This run uses the IHP SG13G2 PDK with a modified .lib file. The gates' delay, capacitance and power values were changed, so the results differ from those of the original IHP SG13G2. The other PDK files (.lef, .gds, wire RC) are unchanged.

<file path="src/rtl/i2s_tx_stereo.sv">
// i2s_tx_stereo: stereo I2S transmitter with one-deep sample handshake, underflow pulse and optional test tone (I2S_TX_TONE_EN)
module i2s_tx_stereo #(
  parameter int DATA_W      = 16,
  parameter int SLOT_W      = 16,
  parameter int HALF_PERIOD = 16,
  parameter int TONE_FRAMES = 15
) (
  input  logic              input_clk,
  input  logic              reset,
  input  logic              s_valid,
  output logic              s_ready,
  input  logic [DATA_W-1:0] s_left,
  input  logic [DATA_W-1:0] s_right,
  output logic              serial_clk,
  output logic              word_select,
  output logic              sound_bit_out,
  output logic              frame_start,
`ifdef I2S_TX_TONE_EN
  output logic              underflow,
  input  logic              tone_en
`else
  output logic              underflow
`endif
);
  localparam int FW = 2 * SLOT_W;
  localparam int PW = $clog2(FW);
  localparam int DV = $clog2(HALF_PERIOD);

  logic [DV-1:0]     r_div;
  logic [PW-1:0]     r_pos;
  logic              r_full;
  logic [DATA_W-1:0] r_pl, r_pr, r_sl, r_sr;
  logic [PW-1:0]     w_pos_n;
  int                w_pi;
  logic              w_div_end, w_shift, w_load, w_accept, w_tone;
  logic [DATA_W-1:0] w_ll, w_lr;

  assign w_div_end = r_div == DV'(HALF_PERIOD - 1);
  assign w_shift   = w_div_end && serial_clk;
  assign w_load    = w_shift && (r_pos == PW'(FW - 1));
  assign w_pos_n   = (r_pos == PW'(FW - 1)) ? '0 : r_pos + 1'b1;
  assign w_pi      = 32'(w_pos_n);
  assign s_ready   = !r_full && !w_tone;
  assign w_accept  = s_valid && s_ready;

`ifdef I2S_TX_TONE_EN
  localparam int TW = $clog2(TONE_FRAMES + 1);
  localparam logic [DATA_W-1:0] TONE = DATA_W'(8'h7D) << (DATA_W - 8);
  logic [TW-1:0]     r_tcnt;
  logic [DATA_W-1:0] w_tv;
  assign w_tone = tone_en;
  assign w_tv   = (r_tcnt == TW'(TONE_FRAMES)) ? -TONE : TONE;
  assign w_ll   = w_tone ? w_tv : (r_full ? r_pl : '0);
  assign w_lr   = w_tone ? w_tv : (r_full ? r_pr : '0);

  // Tone frame counter: TONE_FRAMES positive frames then one negative frame
  always_ff @(posedge input_clk or negedge reset)
    if (!reset) r_tcnt <= '0;
    else if (w_load && w_tone) r_tcnt <= (r_tcnt == TW'(TONE_FRAMES)) ? '0 : r_tcnt + 1'b1;
`else
  assign w_tone = 1'b0;
  assign w_ll   = r_full ? r_pl : '0;
  assign w_lr   = r_full ? r_pr : '0;
`endif

  // Bit-clock divider, frame position and frame load pulses
  always_ff @(posedge input_clk or negedge reset)
    if (!reset) begin
      r_div       <= '0;
      r_pos       <= PW'(FW - 1);
      serial_clk  <= 1'b0;
      frame_start <= 1'b0;
      underflow   <= 1'b0;
    end else begin
      r_div       <= w_div_end ? '0 : r_div + 1'b1;
      serial_clk  <= w_div_end ? !serial_clk : serial_clk;
      r_pos       <= w_shift ? w_pos_n : r_pos;
      frame_start <= w_load;
      underflow   <= w_load && !r_full && !w_tone;
    end

  // One-deep pending pair; an accept on an empty load cycle waits for the next frame
  always_ff @(posedge input_clk or negedge reset)
    if (!reset) begin
      r_full <= 1'b0;
      r_pl   <= '0;
      r_pr   <= '0;
    end else if (w_accept) begin
      r_full <= 1'b1;
      r_pl   <= s_left;
      r_pr   <= s_right;
    end else if (w_load && !w_tone) r_full <= 1'b0;

  // Serialiser: WS leads each channel MSB by one bit, slots zero-padded past DATA_W
  always_ff @(posedge input_clk or negedge reset)
    if (!reset) begin
      r_sl          <= '0;
      r_sr          <= '0;
      word_select   <= 1'b0;
      sound_bit_out <= 1'b0;
    end else if (w_shift) begin
      word_select <= (w_pi >= SLOT_W - 1) && (w_pi <= FW - 2);
      if (w_load) begin
        sound_bit_out <= w_ll[DATA_W-1];
        r_sl          <= w_ll << 1;
        r_sr          <= w_lr;
      end else if (w_pi < DATA_W) begin
        sound_bit_out <= r_sl[DATA_W-1];
        r_sl          <= r_sl << 1;
      end else if (w_pi >= SLOT_W && w_pi < SLOT_W + DATA_W) begin
        sound_bit_out <= r_sr[DATA_W-1];
        r_sr          <= r_sr << 1;
      end else sound_bit_out <= 1'b0;
    end
endmodule

</file>
<file path="config.mk">
export PLATFORM = ihp-sg13g2
export DESIGN_NAME = i2s_tx_stereo
export DESIGN_NICKNAME = d
export VERILOG_FILES = /design/src/rtl/i2s_tx_stereo.sv
export SDC_FILE = /design/constraint.sdc
export NUM_CORES = 1
export LEC_CHECK = 0
export BUFFER_PORTS_ARGS = -buffer_cell sg13g2_buf_4
export CAP_MARGIN = 20
export CORE_UTILIZATION = 45
export DETAILED_ROUTE_END_ITERATION = 16
export LIB_FILES = /design/modified/sg13g2_stdcell_typ_1p20V_25C.lib
export PLACE_DENSITY_LB_ADDON = 0.1
export SYNTH_ARGS = -nofsm -noshare
export SYNTH_HDL_FRONTEND = slang
export SYNTH_SLANG_ARGS = --single-unit
</file>
<file path="constraint.sdc">
create_clock -name input_clk -period 1.78 [get_ports input_clk]
set_clock_uncertainty 0.2 [all_clocks]
set_input_delay 0 -clock input_clk [delete_from_list [all_inputs] [get_ports input_clk]]
set_output_delay 0 -clock input_clk [all_outputs]
set_load 0.01 [all_outputs]
</file>
<file path="ihp-sg13g2_excerpts/config.mk">
# From ihp-sg13g2/config.mk (excerpt)
# The design's config.mk overrides what is set with ?=.
export DONT_USE_CELLS += \
sg13g2_lgcp_1 \
sg13g2_sighold \
sg13g2_slgcp_1 \
sg13g2_dfrbp_2
export MIN_ROUTING_LAYER    ?= Metal2
export MAX_ROUTING_LAYER    ?= Metal5
</file>
<file path="ihp-sg13g2_excerpts/tech.lef">
# From ihp-sg13g2/lef/sg13g2_tech.lef (excerpt)
LAYER Metal2
  TYPE ROUTING ;
  DIRECTION VERTICAL ;
  PITCH 0.48 ;
  WIDTH 0.20 ;
END Metal2
LAYER Metal3
  TYPE ROUTING ;
  DIRECTION HORIZONTAL ;
  PITCH 0.42 ;
  WIDTH 0.20 ;
END Metal3
LAYER Metal4
  TYPE ROUTING ;
  DIRECTION VERTICAL ;
  PITCH 0.48 ;
  WIDTH 0.20 ;
END Metal4
LAYER Metal5
  TYPE ROUTING ;
  DIRECTION HORIZONTAL ;
  PITCH 0.42 ;
  WIDTH 0.20 ;
END Metal5
# From ihp-sg13g2/lef/sg13g2_stdcell.lef (excerpt)
SITE CoreSite
  CLASS CORE ;
  SIZE 0.48 BY 3.78 ;
END CoreSite
</file>
<file path="ihp-sg13g2_excerpts/setRC.tcl">
# From ihp-sg13g2/setRC.tcl (excerpt)
# kohm/um and pF/um, for estimates until the routed wires are extracted.
set_layer_rc -layer Metal2 -resistance 2.53519E-03 -capacitance 1.69121E-04
set_layer_rc -layer Metal3 -resistance 1.54329E-03 -capacitance 1.82832E-04
set_layer_rc -layer Metal4 -resistance 6.31424E-04 -capacitance 1.66454E-04
set_layer_rc -layer Metal5 -resistance 6.84051E-04 -capacitance 8.57431E-05
set_wire_rc -signal -resistance 2.07259E-03 -capacitance 1.73072E-04
set_wire_rc -clock -resistance 2.48603E-03 -capacitance 1.44812E-04
</file>
<file path="ihp-sg13g2_excerpts/modified/cells.lib">
/* Modified .lib (not the original IHP SG13G2 values) */
/* Excerpt of the modified library that the flow read. It holds, for a selection of cell families,
   the type with the most instances after synthesis of the first run. It also covers part of the
   worst setup path after layout of the first run. Delay tables are given for some arcs of that
   path, cut to the rows and columns near its slews and loads. Where several tables fit an arc's
   edges, the slowest sets its delay; tables that set no delay on this path are left out. Further
   tables are examples, with their first few index points only. Other cells, attributes and tables
   are omitted. */
/* /design/modified/sg13g2_stdcell_typ_1p20V_25C.lib (modified) */
library (sg13g2_stdcell_typ_1p20V_25C) {
  delay_model : table_lookup;
  capacitive_load_unit (1,pf);
  leakage_power_unit : "1pW";
  time_unit : "1ns";
  voltage_unit : "1V";
  nom_voltage : 1.2;
  power_lut_template (POWER_7x7ds1) {
    variable_1 : input_transition_time;
    variable_2 : total_output_net_capacitance;
  }
  lu_table_template (TIMING_DELAY_7x7ds1) {
    variable_1 : input_net_transition;
    variable_2 : total_output_net_capacitance;
  }
  power_lut_template (passive_POWER_7x1ds1) {
    variable_1 : input_transition_time;
  }
  cell (sg13g2_a21oi_1) {
    area : 9.072;
    cell_leakage_power : 157.978;
    pin (Y) {
      direction : "output";
      function : "!((A1*A2)+B1)";
      max_capacitance : 0.3;
      timing () {
        related_pin : "A1";
        timing_sense : negative_unate;
        timing_type : combinational;
        cell_rise (TIMING_DELAY_7x7ds1) {
          index_1 ("0.0186, 0.0966");
          index_2 ("0.001, 0.0234, 0.039");
          values ( \
            "0.0492557, 0.187638, 0.282173", \
            "0.0762802, 0.22172, 0.3167" \
          );
        }
      }
    }
    pin (A1) {
      direction : "input";
      capacitance : 0.00349615;
    }
    pin (A2) {
      direction : "input";
      capacitance : 0.00353741;
    }
    pin (B1) {
      direction : "input";
      capacitance : 0.00333882;
    }
  }
  cell (sg13g2_and2_1) {
    area : 9.072;
    cell_leakage_power : 148.619;
    pin (X) {
      direction : "output";
      function : "(A*B)";
      max_capacitance : 0.3;
      timing () {
        related_pin : "A";
        timing_sense : positive_unate;
        timing_type : combinational;
        cell_rise (TIMING_DELAY_7x7ds1) {
          index_1 ("0.0186, 0.0966");
          index_2 ("0.001, 0.0234, 0.039");
          values ( \
            "0.0590048, 0.120223, 0.159119", \
            "0.0876536, 0.149738, 0.188566" \
          );
        }
      }
    }
    pin (A) {
      direction : "input";
      capacitance : 0.00348331;
    }
    pin (B) {
      direction : "input";
      capacitance : 0.00347448;
    }
  }
  cell (sg13g2_buf_1) {
    area : 7.2576;
    cell_leakage_power : 140.103;
    pin (X) {
      direction : "output";
      function : "A";
      max_capacitance : 0.3;
      timing () {
        related_pin : "A";
        timing_sense : positive_unate;
        timing_type : combinational;
        cell_rise (TIMING_DELAY_7x7ds1) {
          index_1 ("0.0186, 0.0966, 0.174, 0.3294, 0.6408");
          index_2 ("0.0234, 0.039, 0.0648, 0.108");
          values ( \
            "0.114162, 0.157302, 0.228511, 0.347459", \
            "0.147736, 0.190946, 0.262043, 0.381174", \
            "0.169071, 0.2122, 0.283416, 0.402387", \
            "0.200677, 0.243724, 0.314619, 0.433451", \
            "0.246518, 0.289196, 0.360001, 0.478391" \
          );
        }
      }
    }
    pin (A) {
      direction : "input";
      capacitance : 0.00325928;
    }
  }
  cell (sg13g2_buf_4) {
    area : 14.5152;
    pin (X) {
      direction : "output";
      function : "A";
      max_capacitance : 1.2;
      timing () {
        related_pin : "A";
        timing_sense : positive_unate;
        timing_type : combinational;
        cell_rise (TIMING_DELAY_7x7ds1) {
          index_1 ("0.0186, 0.0966, 0.174");
          index_2 ("0.001, 0.0936, 0.156");
          values ( \
            "0.0701541, 0.145007, 0.188589", \
            "0.111436, 0.18746, 0.230816", \
            "0.140648, 0.219121, 0.262308" \
          );
        }
      }
    }
    pin (A) {
      direction : "input";
      capacitance : 0.0053311;
    }
  }
  cell (sg13g2_dfrbpq_1) {
    area : 48.9888;
    cell_leakage_power : 627.935;
    pin (Q) {
      direction : "output";
      function : "IQ";
      max_capacitance : 0.3;
      timing () {
        related_pin : "CLK";
        timing_sense : non_unate;
        timing_type : rising_edge;
        cell_rise (TIMING_DELAY_7x7ds1) {
          index_1 ("0.0186, 0.0966, 0.174");
          index_2 ("0.001, 0.0234, 0.039");
          values ( \
            "0.106292, 0.150658, 0.180113", \
            "0.13184, 0.176597, 0.206131", \
            "0.149295, 0.19397, 0.223496" \
          );
        }
      }
    }
    pin (CLK) {
      direction : "input";
      capacitance : 0.00304665;
      internal_power () {
        rise_power (passive_POWER_7x1ds1) {
          index_1 ("0.0186, 0.0966");
          values ( \
            "0.00938978, 0.00906142" \
          );
        }
      }
    }
    pin (D) {
      direction : "input";
      capacitance : 0.00156158;
    }
    pin (RESET_B) {
      direction : "input";
      capacitance : 0.00559533;
    }
    ff (IQ,IQN) {
      clear : "RESET_B'";
      clocked_on : "CLK";
      next_state : "D";
    }
  }
  cell (sg13g2_dlygate4sd3_1) {
    area : 16.3296;
    pin (X) {
      direction : "output";
      function : "A";
      max_capacitance : 0.3;
      timing () {
        related_pin : "A";
        timing_sense : positive_unate;
        timing_type : combinational;
        cell_rise (TIMING_DELAY_7x7ds1) {
          index_1 ("0.0186, 0.0966, 0.174");
          index_2 ("0.001, 0.0234, 0.039");
          values ( \
            "0.3416, 0.418725, 0.46312", \
            "0.381812, 0.458975, 0.503289", \
            "0.411517, 0.488598, 0.533105" \
          );
        }
      }
    }
    pin (A) {
      direction : "input";
      capacitance : 0.00216252;
    }
  }
  cell (sg13g2_inv_1) {
    area : 5.4432;
    cell_leakage_power : 76.8639;
    pin (Y) {
      direction : "output";
      function : "!(A)";
      max_capacitance : 0.3;
      timing () {
        related_pin : "A";
        timing_sense : negative_unate;
        timing_type : combinational;
        cell_fall (TIMING_DELAY_7x7ds1) {
          index_1 ("0.0186, 0.0966, 0.174");
          index_2 ("0.001, 0.0234");
          values ( \
            "0.013521, 0.0490608", \
            "0.0269853, 0.080138", \
            "0.0342766, 0.103289" \
          );
        }
      }
    }
    pin (A) {
      direction : "input";
      capacitance : 0.00398576;
    }
  }
  cell (sg13g2_mux2_1) {
    area : 18.144;
    cell_leakage_power : 369.509;
    pin (X) {
      direction : "output";
      function : "(!S*A0)+(S*A1)";
      max_capacitance : 0.3;
      timing () {
        related_pin : "S";
        timing_sense : negative_unate;
        timing_type : combinational;
        when : "(A0 * !A1)";
        cell_fall (TIMING_DELAY_7x7ds1) {
          index_1 ("0.174, 0.3294");
          index_2 ("0.001, 0.0234");
          values ( \
            "0.245448, 0.329124", \
            "0.284203, 0.367999" \
          );
        }
      }
      internal_power () {
        related_pin : "S";
        rise_power (POWER_7x7ds1) {
          index_1 ("0.0186, 0.0966");
          index_2 ("0.001, 0.0234");
          values ( \
            "0.00662604, 0.00690388", \
            "0.00655936, 0.00682311" \
          );
        }
      }
    }
    pin (A0) {
      direction : "input";
      capacitance : 0.00269713;
    }
    pin (A1) {
      direction : "input";
      capacitance : 0.00279807;
    }
    pin (S) {
      direction : "input";
      capacitance : 0.0048988;
    }
  }
  cell (sg13g2_nand3_1) {
    area : 9.072;
    cell_leakage_power : 124.674;
    pin (Y) {
      direction : "output";
      function : "!(A*B*C)";
      max_capacitance : 0.3;
      timing () {
        related_pin : "A";
        timing_sense : negative_unate;
        timing_type : combinational;
        cell_rise (TIMING_DELAY_7x7ds1) {
          index_1 ("0.0186, 0.0966");
          index_2 ("0.001, 0.0234, 0.039");
          values ( \
            "0.0317671, 0.11084, 0.164456", \
            "0.0611248, 0.164136, 0.219476" \
          );
        }
      }
    }
    pin (A) {
      direction : "input";
      capacitance : 0.0037437;
    }
    pin (B) {
      direction : "input";
      capacitance : 0.00391234;
    }
    pin (C) {
      direction : "input";
      capacitance : 0.00387292;
    }
  }
  cell (sg13g2_nor2_1) {
    area : 7.2576;
    cell_leakage_power : 95.362;
    pin (Y) {
      direction : "output";
      function : "!(A+B)";
      max_capacitance : 0.3;
      timing () {
        related_pin : "B";
        timing_sense : negative_unate;
        timing_type : combinational;
        cell_rise (TIMING_DELAY_7x7ds1) {
          index_1 ("0.0186, 0.0966");
          index_2 ("0.001, 0.0234");
          values ( \
            "0.0389881, 0.184672", \
            "0.0641501, 0.223507" \
          );
        }
      }
    }
    pin (A) {
      direction : "input";
      capacitance : 0.00410492;
    }
    pin (B) {
      direction : "input";
      capacitance : 0.00394073;
    }
  }
  cell (sg13g2_o21ai_1) {
    area : 9.072;
    cell_leakage_power : 97.5128;
    pin (Y) {
      direction : "output";
      function : "!((A1+A2)*B1)";
      max_capacitance : 0.3;
      timing () {
        related_pin : "A1";
        timing_sense : negative_unate;
        timing_type : combinational;
        cell_rise (TIMING_DELAY_7x7ds1) {
          index_1 ("0.0186, 0.0966, 0.174");
          index_2 ("0.001, 0.0234");
          values ( \
            "0.070852, 0.237045", \
            "0.101069, 0.271394", \
            "0.120717, 0.300791" \
          );
        }
      }
      internal_power () {
        related_pin : "B1";
        rise_power (POWER_7x7ds1) {
          index_1 ("0.0186, 0.0966");
          index_2 ("0.001, 0.0234, 0.039");
          values ( \
            "0.00115651, 0.00150723, 0.00150202", \
            "0.00105178, 0.00134604, 0.00137266" \
          );
        }
      }
    }
    pin (A1) {
      direction : "input";
      capacitance : 0.00377614;
    }
    pin (A2) {
      direction : "input";
      capacitance : 0.00374147;
    }
    pin (B1) {
      direction : "input";
      capacitance : 0.00359479;
    }
  }
  cell (sg13g2_or4_2) {
    area : 16.3296;
    cell_leakage_power : 241.521;
    pin (X) {
      direction : "output";
      function : "(A+B+C+D)";
      max_capacitance : 0.6;
      timing () {
        related_pin : "A";
        timing_sense : positive_unate;
        timing_type : combinational;
        cell_rise (TIMING_DELAY_7x7ds1) {
          index_1 ("0.0186, 0.0966");
          index_2 ("0.001, 0.0468");
          values ( \
            "0.0831549, 0.164071", \
            "0.131716, 0.212899" \
          );
        }
      }
    }
    pin (A) {
      direction : "input";
      capacitance : 0.00261928;
    }
    pin (B) {
      direction : "input";
      capacitance : 0.00254503;
    }
    pin (C) {
      direction : "input";
      capacitance : 0.00251277;
    }
    pin (D) {
      direction : "input";
      capacitance : 0.00242562;
    }
  }
  cell (sg13g2_xnor2_1) {
    area : 14.5152;
    cell_leakage_power : 167.5;
    pin (Y) {
      direction : "output";
      function : "!(A^B)";
      max_capacitance : 0.3;
      timing () {
        related_pin : "A";
        timing_sense : non_unate;
        timing_type : combinational;
        cell_rise (TIMING_DELAY_7x7ds1) {
          index_1 ("0.0186, 0.0966, 0.174");
          index_2 ("0.001, 0.0234");
          values ( \
            "0.041885, 0.14354", \
            "0.0630921, 0.168309", \
            "0.0762663, 0.189703" \
          );
        }
      }
    }
    pin (A) {
      direction : "input";
      capacitance : 0.00545314;
    }
    pin (B) {
      direction : "input";
      capacitance : 0.00493566;
    }
  }
}
</file>
Results with the modified .lib:
; ---- Word level (Yosys, flattened, before mapping)
; Cells that the tools add are included.
[word_totals]
input_bits = 35
out_inout_bits = 6
regBits = 79
[classes]
addsub = 2
order_cmp = 5
n_eq_ne = 3
mux = 14
n_reduce_logical = 13
[ops]
columns = operator, count
row1 = $mux W16, 7
row2 = $logic_and A1 B1 Y1, 6
row3 = $lt A5 B6 Y1 const B, 1
row4 = $reduce_bool A2 Y1, 3
row5 = $add A5 B1 Y5 const B, 1
row6 = $eq A5 B5 Y1 const B, 1
row7 = $ge A5 B4 Y1 const B, 1
row8 = $ge A5 B5 Y1 const B, 1
row9 = $le A5 B5 Y1 const B, 1
row10 = $lt A5 B5 Y1 const B, 1
row11 = $mux W1, 5
row12 = $mux W5, 1
row13 = $add A4 B1 Y4 const B, 1
row14 = $eq A4 B4 Y1 const B, 1
row15 = $mux W4, 1
row16 = $reduce_and A3 Y1, 1
row17 = $logic_not A1 Y1, 2
row18 = $ne A2 B2 Y1 const B, 1
row19 = $reduce_and A2 Y1, 1

; ---- Longest topological paths before layout
; Gate-level depths: netlist of the first run.
[depth]
ltp_word = 7
depth_mapped = 7
ltp_nobuf = 4

; ---- Worst setup path after layout of the first run
[layout_timing]
startpoint = in s_valid
endpoint = reg r_pr[5]
[layout_between]
elab_chain_len = 1
[layout_lines]
columns = item, line_no
row1 = from (decl), 10  ; input logic s_valid,
row2 = $logic_and A1 B1 Y1, 44  ; assign w_accept = s_valid && s_ready;
row3 = to (signal assigned), 91  ; r_pr <= s_right;
row4 = to (decl), 32  ; logic [DATA_W-1:0] r_pl, r_pr, r_sl, r_sr;
; No other way between the ends.
; A chain may end at the register's enable or synchronous reset.

; ---- Use of the excerpt's cells after synthesis of the first run
[synth_cells_by_type]
columns = lib_cell, count, area_um2
row1 = dfrbpq_1, 78, 3821.1
row2 = mux2_1, 61, 1106.8
row3 = o21ai_1, 61, 553.4
row4 = nand3_1, 30, 272.2
row5 = buf_1, 17, 123.4
row6 = xnor2_1, 7, 101.6
row7 = inv_1, 5, 27.2
row8 = nor2_1, 4, 29.0
row9 = and2_1, 3, 27.2
row10 = a21oi_1, 2, 18.1
row11 = or4_2, 1, 16.3
row12 = types not in the excerpt (20), 33, 393.7
row13 = total, 302, 6490.1

; ---- Cell delays on the worst setup path of the routed design of the first run
; Extracted parasitics: loads include the wires, and delays are computed at the effective capacitance, not at the whole load.
[layout_launch]
kind = in2reg
port_arrival_ns = 0.0000
[layout_path_arcs]
columns = lib_cell, arc, edges, wire_delay_in_ns, in_slew_ns, fanout, load_pF, cell_delay_ns
row1 = dlygate4sd3_1, A to X, rise to rise, 0.0000, 0.0001, 1, 0.0126, 0.3719
row2 = buf_4, A to X, rise to rise, 0.0002, 0.0692, 1, 0.0038, 0.0993
row3 = dlygate4sd3_1, A to X, rise to rise, 0.0000, 0.0238, 1, 0.0076, 0.3670
row4 = inv_1, A to Y, rise to fall, 0.0001, 0.0502, 2, 0.0134, 0.0425
row5 = nor2_1, B to Y, fall to rise, 0.0002, 0.0356, 3, 0.0162, 0.1452
row6 = buf_1, A to X, rise to rise, 0.0001, 0.1643, 6, 0.0520, 0.2448
row7 = buf_1, A to X, rise to rise, 0.0015, 0.2146, 8, 0.0503, 0.2513
row8 = mux2_1, S to X, rise to fall, 0.0004, 0.2076, 1, 0.0044, 0.2664
[layout_capture]
arrival_ns = 1.7909
required_time_ns = 1.8859
setup_slack_ns = 0.0949

Results with the modified .lib:
==> results of run 1 <==
-- registers in the layout, summed over array words and instances, names as in the netlist --
signal         flops
underflow          1
r_full             1
serial_clk         1
sound_bit_out      1
r_div              4
frame_start        1
r_pr              16
r_sl              15
r_pl              16
r_sr              16
r_pos              5
word_select        1
-- path summary, 6_finish.rpt --
| check | to | slack, ps | cells past startpoint |
|---|---|---|---|
| hold reg to reg | r_pos[3] | 10 | 1 |
| min in group asynchronous | r_div[2] | 130 | 3 |
| hold / removal | r_pos[3] | 10 | 1 |
| setup / recovery | r_pr[5] | 90 | 8 |
| max in group asynchronous | r_sl[10] | 900 | 4 |
| setup reg to reg | r_sr[1] | 250 | 6 |
-- cell usage in the layout, fill, tap and decap left out, types with 2 or more instances in the layout --
cell / n
a21oi_1: 2
and2_1: 3
buf_1: 51
buf_2: 2
buf_4: 44
buf_8: 16
dfrbpq_1: 78
dlygate4sd3_1: 68
inv_1: 5
mux2_1: 61
nand2_1: 5
nand2_2: 2
nand3_1: 30
nor2_1: 4
nor3_1: 3
o21ai_1: 61
xnor2_1: 7
xor2_1: 2
-- cells by family after synthesis --
logic type | count (synthesis) | synth area share
AO/OA/AOI/OAI | 66 | 0.0945
XOR/XNOR | 9 | 0.0201
buffers and inverters | 29 | 0.0375
flip-flops | 78 | 0.589
multiplexers | 62 | 0.174
AND/OR/NAND/NOR | 58 | 0.0855
-- final cells by class --
class                      instances  area (sq um)
fill                             673          5220
sequential                        78          3820
timing repair buffer             162          2110
clock buffer                      19           406
multi-input combinational        195          2430
inverter                           5          27.2
-- report_power, final --
| group | internal, mW | switching, mW |
|---|---|---|
| registers | 2.10 | 0.0507 |
| clock network | 0.566 | 0.515 |
| logic | 0.144 | 0.0741 |
-- what timing repair did --
action                                  4_1_cts  5_1_grt
endpoints found under the hold margin        61        0
endpoints found under the setup margin        0        0
hold buffers                                 68        0
-- metal layers --
layer | GRT usage | vias up
Metal5 | 0 | -
Metal4 | 0 | 2
Metal3 | 0.110 | 31
Metal2 | 0.169 | 1200
Metal1 | - | 1457
-- worst max-delay path, cell delays in order --
cell and delay (ps):
dlygate4sd3_1 370, buf_4 100, dlygate4sd3_1 370, inv_1 40, nor2_1 150, buf_1 240
buf_1 250, mux2_1 270
==> impl_metrics.env, run 1 <==
export IMPL_outcome="finished, violations left"
export IMPL_violations="fanout limit"
export IMPL_n_tap_cell=0
export IMPL_ant_nets=0
export IMPL_final_setup_viol_count=0
export IMPL_postSynthRegisterBits=78
export IMPL_grt_pass1_vias=2946
export IMPL_rsz0062_at_grt="false"
export IMPL_drt_iter0_markers=136
export IMPL_top_layer_used="Metal5"
export IMPL_hold_viol=0
export IMPL_grt_pass1_wl_mm=18.4
export IMPL_dp_hpwl_mm=7.73
export IMPL_hold_worst_slack_ps=15.0
export IMPL_min_from="r_pos[3]"
export IMPL_yosysTopAreaCell="dfrbpq_1"
export IMPL_postCtsSetupRepairBufs=0
export IMPL_die_h_um=155
export IMPL_htreeDepth=4
export IMPL_wirelength_mm=11.3
export IMPL_cts_buffers=17
export IMPL_synth_flop_cell="dfrbpq_1"
export IMPL_drt_wirelength_per_cell_um=24.7
export IMPL_synth_seq_area_share=0.589
export IMPL_worst_pin_slew_ps=439
export IMPL_synth_avg_cell_area_sq_um=21.5
export IMPL_dr_pass1_iters=4
export IMPL_synth_top_area_share=0.589
export IMPL_dp_worst_setup_slack_ps=248
export IMPL_via_count=2690
export IMPL_min_delay_path_class="register to register"
export IMPL_endpoint_kind="register"
export IMPL_start_util=0.463
export IMPL_syn_area_sq_um=6490
export IMPL_clkSinkCount=78
export IMPL_route_metal3_wl_mm=5.03
export IMPL_clk_path_buf_depth=2
export IMPL_pin_count=41
export IMPL_overflow=0
export IMPL_die_w_um=155
export IMPL_tns_ps=0
export IMPL_drc_errors=0
export IMPL_core_area_sq_um=14000
export IMPL_maxCapViolCount=0
export IMPL_yosysUniqueCellTypes=31
export IMPL_netlist_instances=302
export IMPL_synth_area_leaders="dfrbpq_1 (59%), mux2_1 (17%), o21ai_1 (8.5%)"
export IMPL_die_area_sq_um=24100
export IMPL_yosysMostFrequentCell="dfrbpq_1"
export IMPL_layout_cells_non_filler=459
export IMPL_clock_latency_ps=390
export IMPL_vdd_drop_max_mv=8.60
export IMPL_worstPathMaxFanout=8
export IMPL_worstSetupPathType="input port to register"
export IMPL_synth_top_cells_by_count="dfrbpq_1 (78), mux2_1 (61), o21ai_1 (61), nand3_1 (30), buf_1 (17)"
export IMPL_finalCritPeriodShare=0.947
export IMPL_drv_fanout=1
export IMPL_placed_cells=372
export IMPL_p_leak_nw=526
export IMPL_drv_slew=0
export IMPL_fmax_ghz=0.593
export IMPL_syn_nets=337
export IMPL_worstPathArrival_ps=1790
export IMPL_slew_headroom=0.825
export IMPL_globalplace_congestion=0.466
export IMPL_final_util=0.628
export IMPL_cts_clk_slew_worst_paths_ps=40
export IMPL_ctsResizeCount=0
export IMPL_fin_ws_ps=94.9
export IMPL_post_drt_via_cell_ratio=5.86
export IMPL_clock_root_buffer="buf_4"
export IMPL_dr_wl_metal4_um=97
export IMPL_nets=494
export IMPL_drive_gt1_frac=0.155
export IMPL_r2r_start="r_div[1]"
export IMPL_finalPower_mw=3.46
export IMPL_wl_metal2_mm=6.20
export IMPL_n_antenna_cell=0
export IMPL_grt_max_degree=17
export IMPL_portBuffers=40
export IMPL_post_dp_cell_area_sq_um=7270
export IMPL_yosysWarningCount=1
export IMPL_start_kind="input port"
export IMPL_fin_crit_ps=1690
export IMPL_antenna_found_initial=0
export IMPL_p_per_area_nw_per_um2=393
export IMPL_worst_ep_required_time_ps=1890
export IMPL_track_usage=0.0682
export IMPL_cts_tree="built"
export IMPL_startpoint="s_valid"
export IMPL_stdcell_area_sq_um=8790
export IMPL_syn_to_final_growth_pct=35.4
export IMPL_rows=31
(Power assumes the default switching activity.)
==> run 2: changes to the inputs <==
--- a/config.mk
+++ b/config.mk
@@ -7,7 +7,9 @@
 export LEC_CHECK = 0
 export BUFFER_PORTS_ARGS = -buffer_cell sg13g2_buf_4
 export CAP_MARGIN = 20
-export CORE_UTILIZATION = 45
+export CELL_PAD_IN_SITES_DETAIL_PLACEMENT = 0
+export CELL_PAD_IN_SITES_GLOBAL_PLACEMENT = 1
+export CORE_UTILIZATION = 48
 export DETAILED_ROUTE_END_ITERATION = 16
 export LIB_FILES = /design/modified/sg13g2_stdcell_typ_1p20V_25C.lib
 export PLACE_DENSITY_LB_ADDON = 0.1
Results with the modified .lib:
==> run 2 against run 1 <==
The flow still finishes with violations (fanout limit). Flip-flop and latch count stayed put. Sequential share of layout area up 0.17 points. Global-route usage is 0.32 points higher. Count of clock-buffer cells in the layout unchanged. First-iteration DRC count fell by 19%. Die area fell by 4.9%. Power is 0.44% lower. Fmax increased by 3.6%. Via count fell by 1.3%. Critical path depth is 1 lower. Wire length grew 1.2%. Critical endpoint is now r_pr[1]. Highest routed layer is now Metal4.
==> impl_metrics.env, run 2 (synthesized netlist as in run 1, its figures left out) <==
export IMPL_cts_buffers=17
export IMPL_rsz0062_at_grt="false"
export IMPL_slew_headroom=0.834
export IMPL_pwr_share_clk=0.311
export IMPL_final_cell_mix="dfrbpq_1 (78), dlygate4sd3_1 (67), mux2_1 (61), o21ai_1 (61), buf_1 (45)"
export IMPL_start_util=0.495
export IMPL_htreeDepth=4
export IMPL_final_setup_viol_count=0
export IMPL_post_drt_via_cell_ratio=5.84
export IMPL_n_antenna_cell=0
export IMPL_die_area_sq_um=22900
export IMPL_worst_ep_required_time_ps=1880
export IMPL_vdd_drop_max_mv=2.91
export IMPL_path_delay_family="buffers and inverters"
export IMPL_cts_clk_slew_worst_paths_ps=40
export IMPL_ant_nets=0
export IMPL_final_common_cell="dfrbpq_1"
export IMPL_worst_pin_slew_ps=416
export IMPL_grt_pass1_vias=3002
export IMPL_wirelength_mm=11.5
export IMPL_hold_worst_slack_ps=5.70
export IMPL_hold_viol=0
export IMPL_endpoint_kind="register"
export IMPL_dp_hpwl_mm=7.96
export IMPL_finalCritPeriodShare=0.914
export IMPL_finalPower_mw=3.44
export IMPL_final_util=0.667
export IMPL_dp_worst_setup_slack_ps=268
export IMPL_p_leak_nw=457
export IMPL_start_kind="input port"
export IMPL_syn_to_final_growth_pct=34.9
export IMPL_grt_max_degree=17
export IMPL_p_per_area_nw_per_um2=393
export IMPL_post_dp_cell_area_sq_um=7250
export IMPL_seqPwrFrac=0.625
export IMPL_portBuffers=40
export IMPL_worstPathArrival_ps=1730
export IMPL_die_w_um=151
export IMPL_ctsResizeCount=0
export IMPL_rows=30
export IMPL_pin_count=41
export IMPL_n_tap_cell=0
export IMPL_clkSinkCount=78
export IMPL_tns_ps=0
export IMPL_placed_cells=369
export IMPL_overflow=0
export IMPL_slowest_stage="dlygate4sd3_1"
export IMPL_fillCellCount=598
export IMPL_outcome="finished, violations left"
export IMPL_fin_ws_ps=153
export IMPL_pwr_share_comb=0.063
export IMPL_crit_path_frequent_cell="dlygate4sd3_1"
export IMPL_cts_tree="built"
export IMPL_fin_crit_ps=1630
export IMPL_fmax_ghz=0.615
export IMPL_track_usage=0.0714
export IMPL_core_area_sq_um=13100
export IMPL_clock_latency_ps=380
export IMPL_cp_buffers_inverters=5
export IMPL_worstSetupPathType="input port to register"
export IMPL_p_int_mw=2.81
export IMPL_drc_errors=0
export IMPL_drv_slew=0
export IMPL_die_h_um=151
export IMPL_worstPathMaxFanout=6
export IMPL_dr_pass1_iters=4
export IMPL_via_count=2656
export IMPL_drt_wirelength_per_cell_um=25.2
export IMPL_top_regs="r_pl (16), r_pr (16), r_sr (16)"
export IMPL_globalplace_congestion=0.478
export IMPL_drive_gt1_frac=0.163
export IMPL_drt_iter0_markers=110
export IMPL_path_cells="dlygate4sd3_1, buf_4, dlygate4sd3_1, inv_1, nor2_1, buf_1, mux2_1"
export IMPL_layout_cells_non_filler=455
export IMPL_maxCapViolCount=0
export IMPL_clk_path_buf_depth=2
export IMPL_grt_pass1_wl_mm=18.6
export IMPL_antenna_found_initial=0
export IMPL_cp_slowest_stage_delay_ps=360
export IMPL_min_delay_path_class="register to register"
export IMPL_power_switching_mw=0.627
export IMPL_violations="fanout limit"
export IMPL_stdcell_area_sq_um=8750
export IMPL_clock_root_buffer="buf_4"
export IMPL_nets=490
export IMPL_swShare=0.182
export IMPL_drv_fanout=1
-- run 2: worst paths after layout --
kind / startpoint / cells after the start / slack [ps] / end
min in group asynchronous: reset / 3 / 130 / r_pr[4]
setup / recovery: s_valid / 7 / 150 / r_pr[1]
setup reg to reg: r_pos[0] / 5 / 230 / r_sr[5]
max in group asynchronous: reset / 4 / 870 / r_pl[10]
hold / removal: r_div[3] / 1 / 6 / r_div[3]
hold reg to reg: r_div[3] / 1 / 6 / r_div[3]
-- run 2: power by group through the flow --
stage / Sequential [mW] / Clock [mW] / Combinational (mW)
2_1_floorplan: 2.16 / 0 / 0.0631
3_3_place_gp: 2.17 / 0 / 0.133
3_5_place_dp: 2.17 / 0 / 0.138
4_1_cts: 2.15 / 1.10 / 0.215
5_1_grt: 2.16 / 1.17 / 0.238
6_report: 2.15 / 1.07 / 0.217
-- run 2: repair_timing --
action / CTS / global route
hold buffers: 67 / 0
endpoints found under the hold margin: 81 / 0
endpoints found under the setup margin: 0 / 0
setup buffers: 0 / 0
-- run 2: cell type report --
type	instances	area (sq um)	share of cell area
inverters	5	27.2	0.00311
repair buffers	158	2070	0.237
multi-input cells	195	2430	0.277
clock buffers	19	406	0.0464
flip-flops and latches	78	3820	0.436
-- run 2: metal layers --
metal	track usage	wire length [um]	share of wire
Metal3	0.117	5200	0.45
Metal4	0	127	0.011
Metal5	0	0	0
Metal2	0.176	6160	0.54
==> run 3: changes to the inputs <==
--- a/config.mk
+++ b/config.mk
@@ -9,7 +9,7 @@
 export CAP_MARGIN = 20
 export CELL_PAD_IN_SITES_DETAIL_PLACEMENT = 0
 export CELL_PAD_IN_SITES_GLOBAL_PLACEMENT = 1
-export CORE_UTILIZATION = 48
+export CORE_UTILIZATION = 40
 export DETAILED_ROUTE_END_ITERATION = 16
 export LIB_FILES = /design/modified/sg13g2_stdcell_typ_1p20V_25C.lib
 export PLACE_DENSITY_LB_ADDON = 0.1
Results with the modified .lib:
==> run 3 against run 2 <==
The flow still finishes with violations (fanout limit). Cell count increased by 0.44%. Via count increased by 1.3%. Count of clock-buffer cells in the layout unchanged. Worst hold slack improved by 1.6 ps. Power increased by 0.54%. Sequential share of layout area decreased by 0.12 points. Critical endpoint is now r_pr[12].
==> impl_metrics.env, run 3 (synthesized netlist as in run 1, its figures left out) <==
export IMPL_fillCellCount=831
export IMPL_holdBufCountCts=68
export IMPL_die_area_sq_um=26400
export IMPL_finalPower_mw=3.46
export IMPL_hold_worst_slack_ps=7.26
export IMPL_finalCritPeriodShare=0.901
export IMPL_final_cell_mix="dfrbpq_1 (78), dlygate4sd3_1 (68), mux2_1 (61), o21ai_1 (61), buf_1 (49)"
export IMPL_globalplace_congestion=0.462
export IMPL_fmax_ghz=0.623
export IMPL_grt_max_degree=17
export IMPL_portBuffers=40
export IMPL_p_per_area_nw_per_um2=394
export IMPL_final_setup_viol_count=0
export IMPL_fin_crit_ps=1600
export IMPL_worstPathMaxFanout=8
export IMPL_n_tap_cell=0
export IMPL_min_delay_path_class="register to register"
export IMPL_slew_headroom=0.887
export IMPL_cts_tree="built"
export IMPL_worstPathArrival_ps=1710
export IMPL_top_regs="r_pl (16), r_pr (16), r_sr (16)"
export IMPL_drv_slew=0
export IMPL_worstSetupPathType="input port to register"
export IMPL_hold_viol=0
export IMPL_die_h_um=162
export IMPL_core_area_sq_um=15800
export IMPL_final_util=0.555
export IMPL_tns_ps=0
export IMPL_outcome="finished, violations left"
export IMPL_final_common_cell="dfrbpq_1"
export IMPL_clock_latency_ps=390
export IMPL_wirelength_mm=11.6
export IMPL_worst_ep_required_time_ps=1890
export IMPL_cts_clk_slew_worst_paths_ps=40
export IMPL_route_metal3_wl_mm=5.38
export IMPL_rows=33
export IMPL_via_count=2691
export IMPL_clock_root_buffer="buf_4"
export IMPL_clk_path_buf_depth=2
export IMPL_violations="fanout limit"
export IMPL_track_usage=0.0629
export IMPL_n_antenna_cell=0
export IMPL_wl_metal2_mm=6.02
export IMPL_pin_count=41
export IMPL_postCtsSetupRepairBufs=0
export IMPL_post_drt_via_cell_ratio=5.89
export IMPL_die_w_um=162
export IMPL_ctsResizeCount=0
export IMPL_fin_ws_ps=176
export IMPL_drc_errors=0
export IMPL_stdcell_area_sq_um=8780
export IMPL_dr_wl_metal4_um=157
export IMPL_start_util=0.411
export IMPL_drv_fanout=1
export IMPL_syn_to_final_growth_pct=35.3
export IMPL_nets=492
export IMPL_dp_worst_setup_slack_ps=249
export IMPL_dp_hpwl_mm=8.16
export IMPL_htreeDepth=4
export IMPL_drt_iter0_markers=164
export IMPL_cts_buffers=17
export IMPL_grt_pass1_wl_mm=18.6
export IMPL_maxCapViolCount=0
export IMPL_p_leak_nw=671
export IMPL_dr_pass1_iters=4
export IMPL_layout_cells_non_filler=457
export IMPL_placed_cells=370
export IMPL_drive_gt1_frac=0.155
export IMPL_grt_pass1_vias=2987
export IMPL_ant_nets=0
export IMPL_rsz0062_at_grt="false"
export IMPL_drt_wirelength_per_cell_um=25.3
export IMPL_antenna_found_initial=0
export IMPL_clkSinkCount=78
export IMPL_worst_pin_slew_ps=284
export IMPL_start_kind="input port"
export IMPL_vdd_drop_max_mv=4.11
export IMPL_overflow=0
export IMPL_post_dp_cell_area_sq_um=7260
export IMPL_endpoint_kind="register"
## run 3: changes by cell type in the layout (fill, tap and decap cells not counted)
cell           change
buf_1              +4
buf_2              -4
buf_4              +1
dlygate4sd3_1      +1
## run 3: metal layers
| metal | part of all wire | global-route usage |
|---|---|---|
| Metal5 | 0 | 0 |
| Metal4 | 0.014 | 0.000860 |
| Metal3 | 0.47 | 0.106 |
| Metal2 | 0.52 | 0.150 |
## run 3: final timing paths
path	slack, ps	start	cells after the start	endpoint
min reg2reg	7	r_div[3]	1	r_div[3]
min	7	r_div[3]	1	r_div[3]
max reg2reg	250	r_div[1]	5	r_sl[8]
min in group asynchronous	180	reset	3	r_pl[1]
max in group asynchronous	880	reset	4	r_pl[9]
max	180	s_valid	8	r_pr[12]
## run 3: where the power goes
group / switching, mW / internal (mW) / total (mW)
clock network: 0.523 / 0.566 / 1.09
registers: 0.0471 / 2.10 / 2.15
logic: 0.0730 / 0.145 / 0.218
## run 3: critical path: stages
cell and delay (ps):
dlygate4sd3_1 350, buf_4 90, dlygate4sd3_1 360, inv_1 50, nor2_1 170, buf_2 210, buf_1 230, mux2_1 260
## run 3: layout make-up
type | instances | area [sq um] | share of cell area
flip-flops and latches | 78 | 3820 | 0.435
multi-input cells | 195 | 2430 | 0.276
repair buffers | 160 | 2100 | 0.239
clock buffers | 19 | 406 | 0.0463
inverters | 5 | 27.2 | 0.00310
